File: src/rtl/alu_pkg.sv
// Shared definitions for the execute-stage issue controller: opcode encodings,
// datapath widths, FSM state encoding and the known-opcode decoder.
package alu_pkg;

    localparam int OP_W   = 7;
    localparam int DATA_W = 32;

    localparam logic [OP_W-1:0] OP_ADD = 7'h00;
    localparam logic [OP_W-1:0] OP_SUB = 7'h01;
    localparam logic [OP_W-1:0] OP_MUL = 7'h02;
    localparam logic [OP_W-1:0] OP_LDB = 7'h10;
    localparam logic [OP_W-1:0] OP_LDW = 7'h11;
    localparam logic [OP_W-1:0] OP_STB = 7'h12;
    localparam logic [OP_W-1:0] OP_STW = 7'h13;
    localparam logic [OP_W-1:0] OP_MOV = 7'h14;
    localparam logic [OP_W-1:0] OP_BEQ = 7'h30;
    localparam logic [OP_W-1:0] OP_JMP = 7'h31;

    typedef enum logic {
        ST_IDLE     = 1'b0,
        ST_MUL_WAIT = 1'b1
    } state_t;

    function automatic logic is_known_op(input logic [OP_W-1:0] op);
        logic known;
        case (op)
            OP_ADD, OP_SUB, OP_MUL,
            OP_LDB, OP_LDW, OP_STB, OP_STW,
            OP_MOV, OP_BEQ, OP_JMP: known = 1'b1;
            default:                known = 1'b0;
        endcase
        return known;
    endfunction

endpackage

File: src/rtl/alu_lat_counter.sv
// Loadable down-counter that paces multi-cycle multiplies; zero flags the
// final wait cycle. Decrement saturates at zero.
module alu_lat_counter #(
    parameter int W = 3
) (
    input  logic         clk,
    input  logic         reset,
    input  logic         load,
    input  logic [W-1:0] value,
    input  logic         en,
    output logic         zero
);

    logic [W-1:0] cnt;

    always_ff @(posedge clk or posedge reset) begin
        if (reset) begin
            cnt <= '0;
        end else if (load) begin
            cnt <= value;
        end else if (en && (cnt != '0)) begin
            cnt <= cnt - 1'b1;
        end
    end

    assign zero = (cnt == '0);

endmodule

File: src/rtl/alu_issue_ctrl.sv
// Execute-stage sequencer in front of the combinational ALU; holds MUL operands
// for MUL_LAT cycles. Optional counters enabled by ALU_ISSUE_PERF_EN.
//
// state       | meaning
// ST_IDLE     | accepting one op per cycle, ALU fed straight from decode
// ST_MUL_WAIT | multiplier busy, ALU fed from held regs, decode stalled
module alu_issue_ctrl
    import alu_pkg::*;
#(
    parameter int MUL_LAT = 5,   // legal range 1..15
    parameter int RD_W    = 5
) (
    input  logic              clk,
    input  logic              reset,
    input  logic              flush,
    input  logic              in_valid,
    output logic              in_ready,
    input  logic [OP_W-1:0]   in_op,
    input  logic [DATA_W-1:0] in_x,
    input  logic [DATA_W-1:0] in_y,
    input  logic [RD_W-1:0]   in_rd,
    output logic [OP_W-1:0]   alu_op,
    output logic [DATA_W-1:0] alu_x,
    output logic [DATA_W-1:0] alu_y,
    input  logic [DATA_W-1:0] alu_w,
    input  logic              alu_z,
    output logic              out_valid,
    output logic [DATA_W-1:0] out_w,
    output logic              out_z,
    output logic [RD_W-1:0]   out_rd,
    output logic              out_err,
    output logic              stall
`ifdef ALU_ISSUE_PERF_EN
    ,
    output logic [31:0]       perf_ops,
    output logic [31:0]       perf_stall
`endif
);

    localparam int CNT_W    = (MUL_LAT > 2) ? $clog2(MUL_LAT) : 1;
    localparam int LOAD_INT = (MUL_LAT > 1) ? (MUL_LAT - 2) : 0;
    localparam logic [CNT_W-1:0] CNT_LOAD = CNT_W'(LOAD_INT);
    localparam bit MUL_MULTI = (MUL_LAT > 1);

    state_t            state;
    logic [OP_W-1:0]   hold_op;
    logic [DATA_W-1:0] hold_x;
    logic [DATA_W-1:0] hold_y;
    logic [RD_W-1:0]   hold_rd;

    logic accept;
    logic is_mul;
    logic cnt_load;
    logic cnt_en;
    logic cnt_zero;

    assign in_ready = (state == ST_IDLE);
    assign stall    = ~in_ready;
    assign accept   = in_valid & ~flush & in_ready;
    assign is_mul   = (in_op == OP_MUL);
    assign cnt_load = accept & is_mul & MUL_MULTI;
    assign cnt_en   = (state == ST_MUL_WAIT);

    assign alu_op = in_ready ? in_op : hold_op;
    assign alu_x  = in_ready ? in_x  : hold_x;
    assign alu_y  = in_ready ? in_y  : hold_y;

    alu_lat_counter #(
        .W(CNT_W)
    ) u_lat_counter (
        .clk   (clk),
        .reset (reset),
        .load  (cnt_load),
        .value (CNT_LOAD),
        .en    (cnt_en),
        .zero  (cnt_zero)
    );

    always_ff @(posedge clk or posedge reset) begin
        if (reset) begin
            state     <= ST_IDLE;
            hold_op   <= '0;
            hold_x    <= '0;
            hold_y    <= '0;
            hold_rd   <= '0;
            out_valid <= 1'b0;
            out_w     <= '0;
            out_z     <= 1'b0;
            out_rd    <= '0;
            out_err   <= 1'b0;
        end else begin
            out_valid <= 1'b0;
            case (state)
                ST_IDLE: begin
                    if (accept) begin
                        if (is_mul && MUL_MULTI) begin
                            hold_op <= in_op;
                            hold_x  <= in_x;
                            hold_y  <= in_y;
                            hold_rd <= in_rd;
                            state   <= ST_MUL_WAIT;
                        end else begin
                            out_valid <= 1'b1;
                            out_w     <= alu_w;
                            out_z     <= alu_z;
                            out_rd    <= in_rd;
                            out_err   <= ~is_known_op(in_op);
                        end
                    end
                end
                ST_MUL_WAIT: begin
                    // A flush kills the multiply even on its final cycle.
                    if (flush) begin
                        state <= ST_IDLE;
                    end else if (cnt_zero) begin
                        out_valid <= 1'b1;
                        out_w     <= alu_w;
                        out_z     <= alu_z;
                        out_rd    <= hold_rd;
                        out_err   <= ~is_known_op(hold_op);
                        state     <= ST_IDLE;
                    end
                end
                default: state <= ST_IDLE;
            endcase
        end
    end

`ifdef ALU_ISSUE_PERF_EN
    always_ff @(posedge clk or posedge reset) begin
        if (reset) begin
            perf_ops   <= '0;
            perf_stall <= '0;
        end else begin
            if (out_valid) begin
                perf_ops <= perf_ops + 32'd1;
            end
            if (in_valid && !in_ready) begin
                perf_stall <= perf_stall + 32'd1;
            end
        end
    end
`endif

endmodule

File: config.mk
export PLATFORM = asap7
export DESIGN_NAME = alu_issue_ctrl
export DESIGN_NICKNAME = d
export VERILOG_FILES = /design/src/rtl/alu_pkg.sv /design/src/rtl/alu_lat_counter.sv /design/src/rtl/alu_issue_ctrl.sv
export SDC_FILE = /design/constraint.sdc
export NUM_CORES = 1
export LEC_CHECK = 0
export BUFFER_PORTS_ARGS = -buffer_cell BUFx3_ASAP7_75t_R
export CAP_MARGIN = 10
export CORE_UTILIZATION = 45
export CORNER = TC
export CTS_CLUSTER_DIAMETER = 8
export DETAILED_ROUTE_END_ITERATION = 7
export PLACE_DENSITY_LB_ADDON = 0.12
export SYNTH_ARGS = -nofsm -noshare
export SYNTH_HDL_FRONTEND = slang
export SYNTH_SLANG_ARGS = --single-unit
File: constraint.sdc
# times in ps, capacitances in fF
create_clock -name clk -period 390 [get_ports clk]
set_input_delay 19.5 -clock clk [delete_from_list [all_inputs] [get_ports clk]]
set_output_delay 19.5 -clock clk [all_outputs]
set_load 0.5 [all_outputs]
==> impl_results.md, run 1 <==
- CTS root buf: BUFx4
- WL final: 2190 um
- Pleak: 123 nW
- Fillers: 1042
- Crit end category: primary output
- Clk_skew: 4.89 ps
- Final period utilization: 0.980
- Commonest non-fill, non-tap cell in the layout: BUFx2
- Critical Path RT: 371 ps
- Clk sink count: 120
- Syn. warnings: 1
- Largest net degree at the start of global routing: 84
- Hold WC Path Type: in -> async
- TritonCTS clock tree: built
- Buffers on Ports: 225
- Initial Util: 0.456
- DR top layer: M5
- Part of the Yosys area used for sequential elements: 0.505
- First-pass GRT wire length: 3430 um
- # DRC: 0
- Cell count after synthesis: 620
- Final Core Density: 0.716
- Max-Cap Viols: 0
- Count of final hold-check violations: 0
- Total chip power: 0.994 mW
- Worst R2R Path Depth: 7
- Core Rows: 52
- Proportion of layout cells with a drive suffix above 1: 0.590
- Worst-path clk slew: 14 ps
- XOR/XNOR Fraction of Synth Area: 0.00178
- Hpwl dp: 1360 um
- Compound-Gate Fraction of Synth Area: 0.220
- # IOs: 226
- Commonest cells after routing, fill and taps aside: BUFx2 (278), BUFx3 (228), OA21x2 (175)
- Inst Count DP: 1031
- Crit-path max FO: 75
- DRT iter0 DRCs: 158
- Max-slew violations: 0
- Vias: 7948
- GPL Wtd Cong: 0.535
- Routed WL per cell: 1.63 um
- Post-Syn Area per Cell: 0.145 sq um
- Status: complete, no violations
- Main combinational cell family by area after synthesis: compound AO/OA/AOI/OAI gates
- Final setup TNS: 0 ps
- Seq cells post-synth: 120
- CTS Buf Count: 17
- Worst R2R Setup Slack: 23 ps
- DRT M2 WL: 794 um
- Remaining global-route overflow: 0
- Vias/cell: 5.92
- DIE WIDTH: 16.2 um
- Antenna-violating nets left: 0
- Fmax: 2620 MHz
- Area Overhead vs Synth: 57.1%
- Final setup violation count: 0
- Power Dens Cells: 7020 nW/um^2
- Reg-to-reg startpoint: cnt_en
- Worst setup SP type: register
- N_diodes: 0
- DIE AREA: 261 sq um
- Post-synthesis simple-gate area fraction: 0.212
- Synthesized cell area: 90.1 sq um
- R2r endpoint: hold_x[17]
- Wire length on M4: 191 um
- Distinct cells, synth: 23
- Total Routing Usage GR: 0.0999
- Non-filler cells in the finished layout: 1343
- Adder-cell share of the synthesized area: 0
- Least-Margin Pin Slew: 237 ps
- Post-CTS resize count: 0
- VDD IR max: 2.87 mV
- Layout Nets: 1339
- Vias in the first global route: 7364
- M3 wire length: 1080 um
- CTS H-Tree Depth: 4
- Slew headroom: 0.259
- RSZ-0062 raised after global routing: no
- Core area: 198 sq um
- Worst-Skew Late Latency: 82 ps
- DR pass1 iterations: 4
- Min Tclk post-route: 382 ps
- Critical path class: reg -> out
- Die Height: 16.2 um
- CTS Buffer Depth: 2
- Arrival time worst endpoint: 363 ps
==> power breakdown <==
part | internal, mW | total (mW) | switching (mW) | leakage (nW)
registers | 0.352 | 0.370 | 0.0177 | 23.6
clock network | 0.242 | 0.409 | 0.167 | 7.65
logic | 0.136 | 0.215 | 0.0796 | 91.8
==> state kept, by name, indices dropped and copies added, names as in the netlist, 3 cells and up <==
name               count
u_lat_counter.cnt      3
hold_rd                5
out_w                 32
hold_op                7
hold_x                32
out_rd                 5
hold_y                32
==> cell usage after synthesis <==
master	n	area, sq um
BUFx2	31	2.26
OA211x2	1	0.117
TIEHIx1	1	0.0437
INVx1	45	1.97
BUFx6f	2	0.292
INVx3	1	0.0729
AND2x2	5	0.437
NAND2x1	151	13.2
AND4x1	2	0.204
AO21x1	4	0.350
OAI21x1	10	1.17
NOR2x1	9	0.787
OR3x1	41	3.59
NOR3x1	2	0.321
XOR2x2	1	0.160
OA21x2	175	17.9
AND3x1	3	0.262
OA22x2	1	0.146
OR2x2	2	0.175
OR4x1	1	0.102
BUFx3	11	0.962
DFFASRHQNx1	120	45.5
AOI211x1	1	0.175
==> cell type report <==
cell class,instances,area (sq um),share of cell area
inverters,46,2.08,0.0147
multi-input cells,409,39.1,0.276
well taps,104,3.03,0.0214
tie cells,120,5.25,0.0371
clock inverters,10,1.20,0.00844
clock buffers,22,4.33,0.0306
repair buffers,512,41.1,0.291
flip-flops and latches,120,45.5,0.321
==> worst max path at each step <==
stage / start / to / slack [ps] / cells past startpoint
6_report: cnt_en / alu_y[31] / 8 / 5
5_1_grt: cnt_en / alu_x[22] / 0.9 / 5
3_5_place_dp: cnt_en / out_w[25] / 72 / 6
3_3_place_gp: cnt_en / out_w[25] / 75 / 6
2_1_floorplan: reset / cnt_en / 49 / 1
4_1_cts: cnt_en / alu_x[6] / 6 / 5
==> metal layers <==
layer,global-route usage,up-vias
M1,-,3119
M2,0.222,4241
M3,0.191,436
M4,0.0366,152
M5,0.0434,0
M6,0,0
M7,0,-
==> through the flow <==
step,instance area [sq um],hold slack (ps),setup slack [ps]
finish,142,4.02,7.62
global route,142,1.98,0.885
CTS,137,-25.4,5.96
detailed placement,116,46.3,71.5
global placement,116,46.2,75.0
floorplan,95.4,30.2,48.6
==> worst max-delay path: stages (launching register included) <==
cell and delay (ps):
DFFASRHQNx1 73, INVx4 30, BUFx6f 40, NAND2x1 41
OA21x2 27, BUFx3 17
==> kinds of logic after synthesis <==
group,count (synthesis)
flops,120
compound gates,192
simple gates,216
xor+xnor,1
other cells,1
buf+inv,90
==> timing repair <==
item	CTS	global route
hold buffers	214	64
setup buffers	0	2
endpoints found under the hold margin	149	35
endpoints found under the setup margin	0	58
Note: power is estimated with default switching activity, not from simulation.
==> inputs of run 2 (changes only) <==
- CORE_UTILIZATION: 45 -> 46
==> run 2 against run 1 <==
Against the previous run: the flow now finishes with violations (negative hold slack, max-slew violations, negative setup slack); clock skew fell by 0.37 ps; total power fell by 2.8%; worst hold slack worse by 6.7 ps; utilization is 2.0 points higher; sequential power barely moved; non-clock buffer count decreased by 3; combinational power is essentially flat; die area fell by 1.9%; register-to-register slack got worse by 11 ps; sequential share of layout area is 0.12 points higher.
==> impl_results.md, run 2 (synthesis gave the netlist of run 1 again) <==
- Status: finished, violations left
- Failing checks: negative hold slack, max-slew violations, negative setup slack
- Total chip power: 0.967 mW (-2.8%)
- Place WS: 86.3 ps (+14.8 ps)
- Final Core Density: 0.735 (+0.0197)
- DRT M2 WL: 767 um (-3.4%)
- Crit path max-delay cell type: DFFASRHQNx1
- Remaining global-route overflow: 0 (unchanged)
- Area Overhead vs Synth: 56.5%
- Initial Util: 0.470 (+0.0143)
- Core area: 192 sq um (-3.1%)
- Slew headroom: -0.422 (-0.681)
- Final setup TNS: -4110 ps (-4110 ps)
- Arrival time worst endpoint: 480 ps (+117 ps)
- Clk_skew: 4.52 ps (-0.369 ps)
- Layout Nets: 1336 (-0.22%)
- Power Dens Cells: 6860 nW/um^2 (-2.4%)
- Vias in the first global route: 7803 (+6.0%)
- # DRC: 0 (unchanged)
- Final period utilization: 1.28 (+0.299)
- Non-filler cells in the finished layout: 1338 (-0.37%)
- Crit-path max FO: 153 (+100%)
- DR pass1 iterations: 2 (-2)
- DIE WIDTH: 16.0 um (-0.95%)
- CTS Buffer Depth: 2 (unchanged)
- Commonest non-fill, non-tap cell in the layout: BUFx2
- Vias: 8130 (+2.3%)
- Least-Margin Pin Slew: 455 ps (+218 ps)
- Min Tclk post-route: 499 ps (+117 ps)
- CTS Buf Count: 17 (unchanged)
- Biggest regs: hold_x (32), hold_y (32), out_w (32)
- Final worst setup slack: -109 ps (-117 ps)
- Crit end category: primary output
- GPL Wtd Cong: 0.553 (+3.3%)
- CTS H-Tree Depth: 4 (unchanged)
- Antenna-violating nets left: 0 (unchanged)
- WL final: 2270 um (+3.7%)
- Buffers on Ports: 225 (unchanged)
- Largest net degree at the start of global routing: 154 (+83%)
- CP peak stage delay: 78 ps (+5 ps)
- Max-slew violations: 94 (+94)
- N_diodes: 0 (unchanged)
- M3 wire length: 1160 um (+7.4%)
- Pleak: 123 nW (about the same)
- First-pass GRT wire length: 3630 um (+5.9%)
- Hpwl dp: 1400 um (+3.0%)
- Total Routing Usage GR: 0.106 (+0.00629)
- Max-Cap Viols: 0 (unchanged)
- Fmax: 2000 MHz (-23%)
- Proportion of layout cells with a drive suffix above 1: 0.591 (+0.00143)
- Wire length on M4: 211 um (+10%)
- Clk sink count: 120 (unchanged)
- Final setup violation count: 56 (+56)
- TritonCTS clock tree: built
- VDD IR max: 2.92 mV (+1.8%)
- Inst Count DP: 1028 (-0.29%)
- Critical Path RT: 371 ps (about the same)
- Worst-path clk slew: 15 ps (about the same)
- Core Rows: 51 (-1.9%)
- Routed WL per cell: 1.69 um (+4.0%)
- CTS root buf: BUFx4
- Die Height: 16.0 um (-0.95%)
- DIE AREA: 256 sq um (-1.9%)
- DRT iter0 DRCs: 175 (+11%)
- Worst setup SP type: register
- Fillers: 924 (-11%)
- Count of final hold-check violations: 4 (+4)
- Commonest cells after routing, fill and taps aside: BUFx2 (275), BUFx3 (231), OA21x2 (175)
- Vias/cell: 6.08 (+2.7%)
- # IOs: 226 (unchanged)
- WHS: -2.72 ps (-6.74 ps)
- Hold WC Path Type: in -> async
- CP cell instances: INVx4, BUFx24, NAND2x1, OA21x2, BUFx3
- Critical path class: reg -> out
- Worst-Skew Late Latency: 82 ps (about the same)
-- run 2: cell count changes in the layout (fill, tap and decap cells not counted), sizes merged --
cell	delta
BUF	-6
CKINVDC	-1
INV	+4
-- run 2: layout make-up --
cell class	count	area, sq um	share of cell area
tap	102	2.97	0.0211
clock buffer	19	3.75	0.0266
timing repair buffer	509	41.1	0.291
multi-input combinational	409	39.2	0.278
clock inverter	13	1.17	0.00827
sequential	120	45.5	0.323
inverter	46	2.08	0.0148
tie	120	5.25	0.0372
-- run 2: through the flow --
stage	hold WS (ps)	cell area (sq um)
final	-2.72	141
after global routing	0.0628	141
after CTS	-25.2	136
after detailed placement	46.4	116
after global placement	46.1	116
after floorplan	30.2	95.4
-- run 2: worst paths after layout --
kind / from / endpoint / slack [ps] / depth (start not counted)
worst max-delay path: cnt_en / alu_y[29] / -109 / 5
worst min-delay path: reset / hold_y[12] / -3 / 5
worst max register to register: cnt_en / hold_y[7] / 11 / 7
worst min register to register: out_rd[4] / out_rd[4] / 57 / 1
max in group asynchronous: reset / hold_op[2] / 284 / 5
min in group clk: in_valid / hold_op[0] / 1 / 5
-- run 2: repair_timing --
action	in CTS	in global routing
hold buffers	213	62
endpoints found under the setup margin	0	56
endpoints found under the hold margin	231	84
resized for setup	0	4
setup buffers	0	3
-- run 2: per-layer routing --
metal  track usage  up-vias  part of all wire
M4          0.0352      145             0.093
M6               0        0                 0
M2           0.224     4315              0.34
M7               0        -                 0
M5          0.0444        0             0.056
M3           0.217      557              0.51
M1               -     3113                 -
-- run 2: critical path, delay by kind of cell (launching register included) --
family | cells | cell delay [ps]
AO/OA/AOI/OAI | 1 | 34
AND/OR/NAND/NOR | 1 | 76
buffers and inverters | 3 | 70
flip-flops | 1 | 78
-- run 2: power breakdown --
group          internal, mW  switching, mW  total (mW)
Clock                 0.214          0.167       0.381
Sequential            0.352         0.0179       0.370
Combinational         0.135         0.0806       0.216
Total                 0.702          0.265       0.967
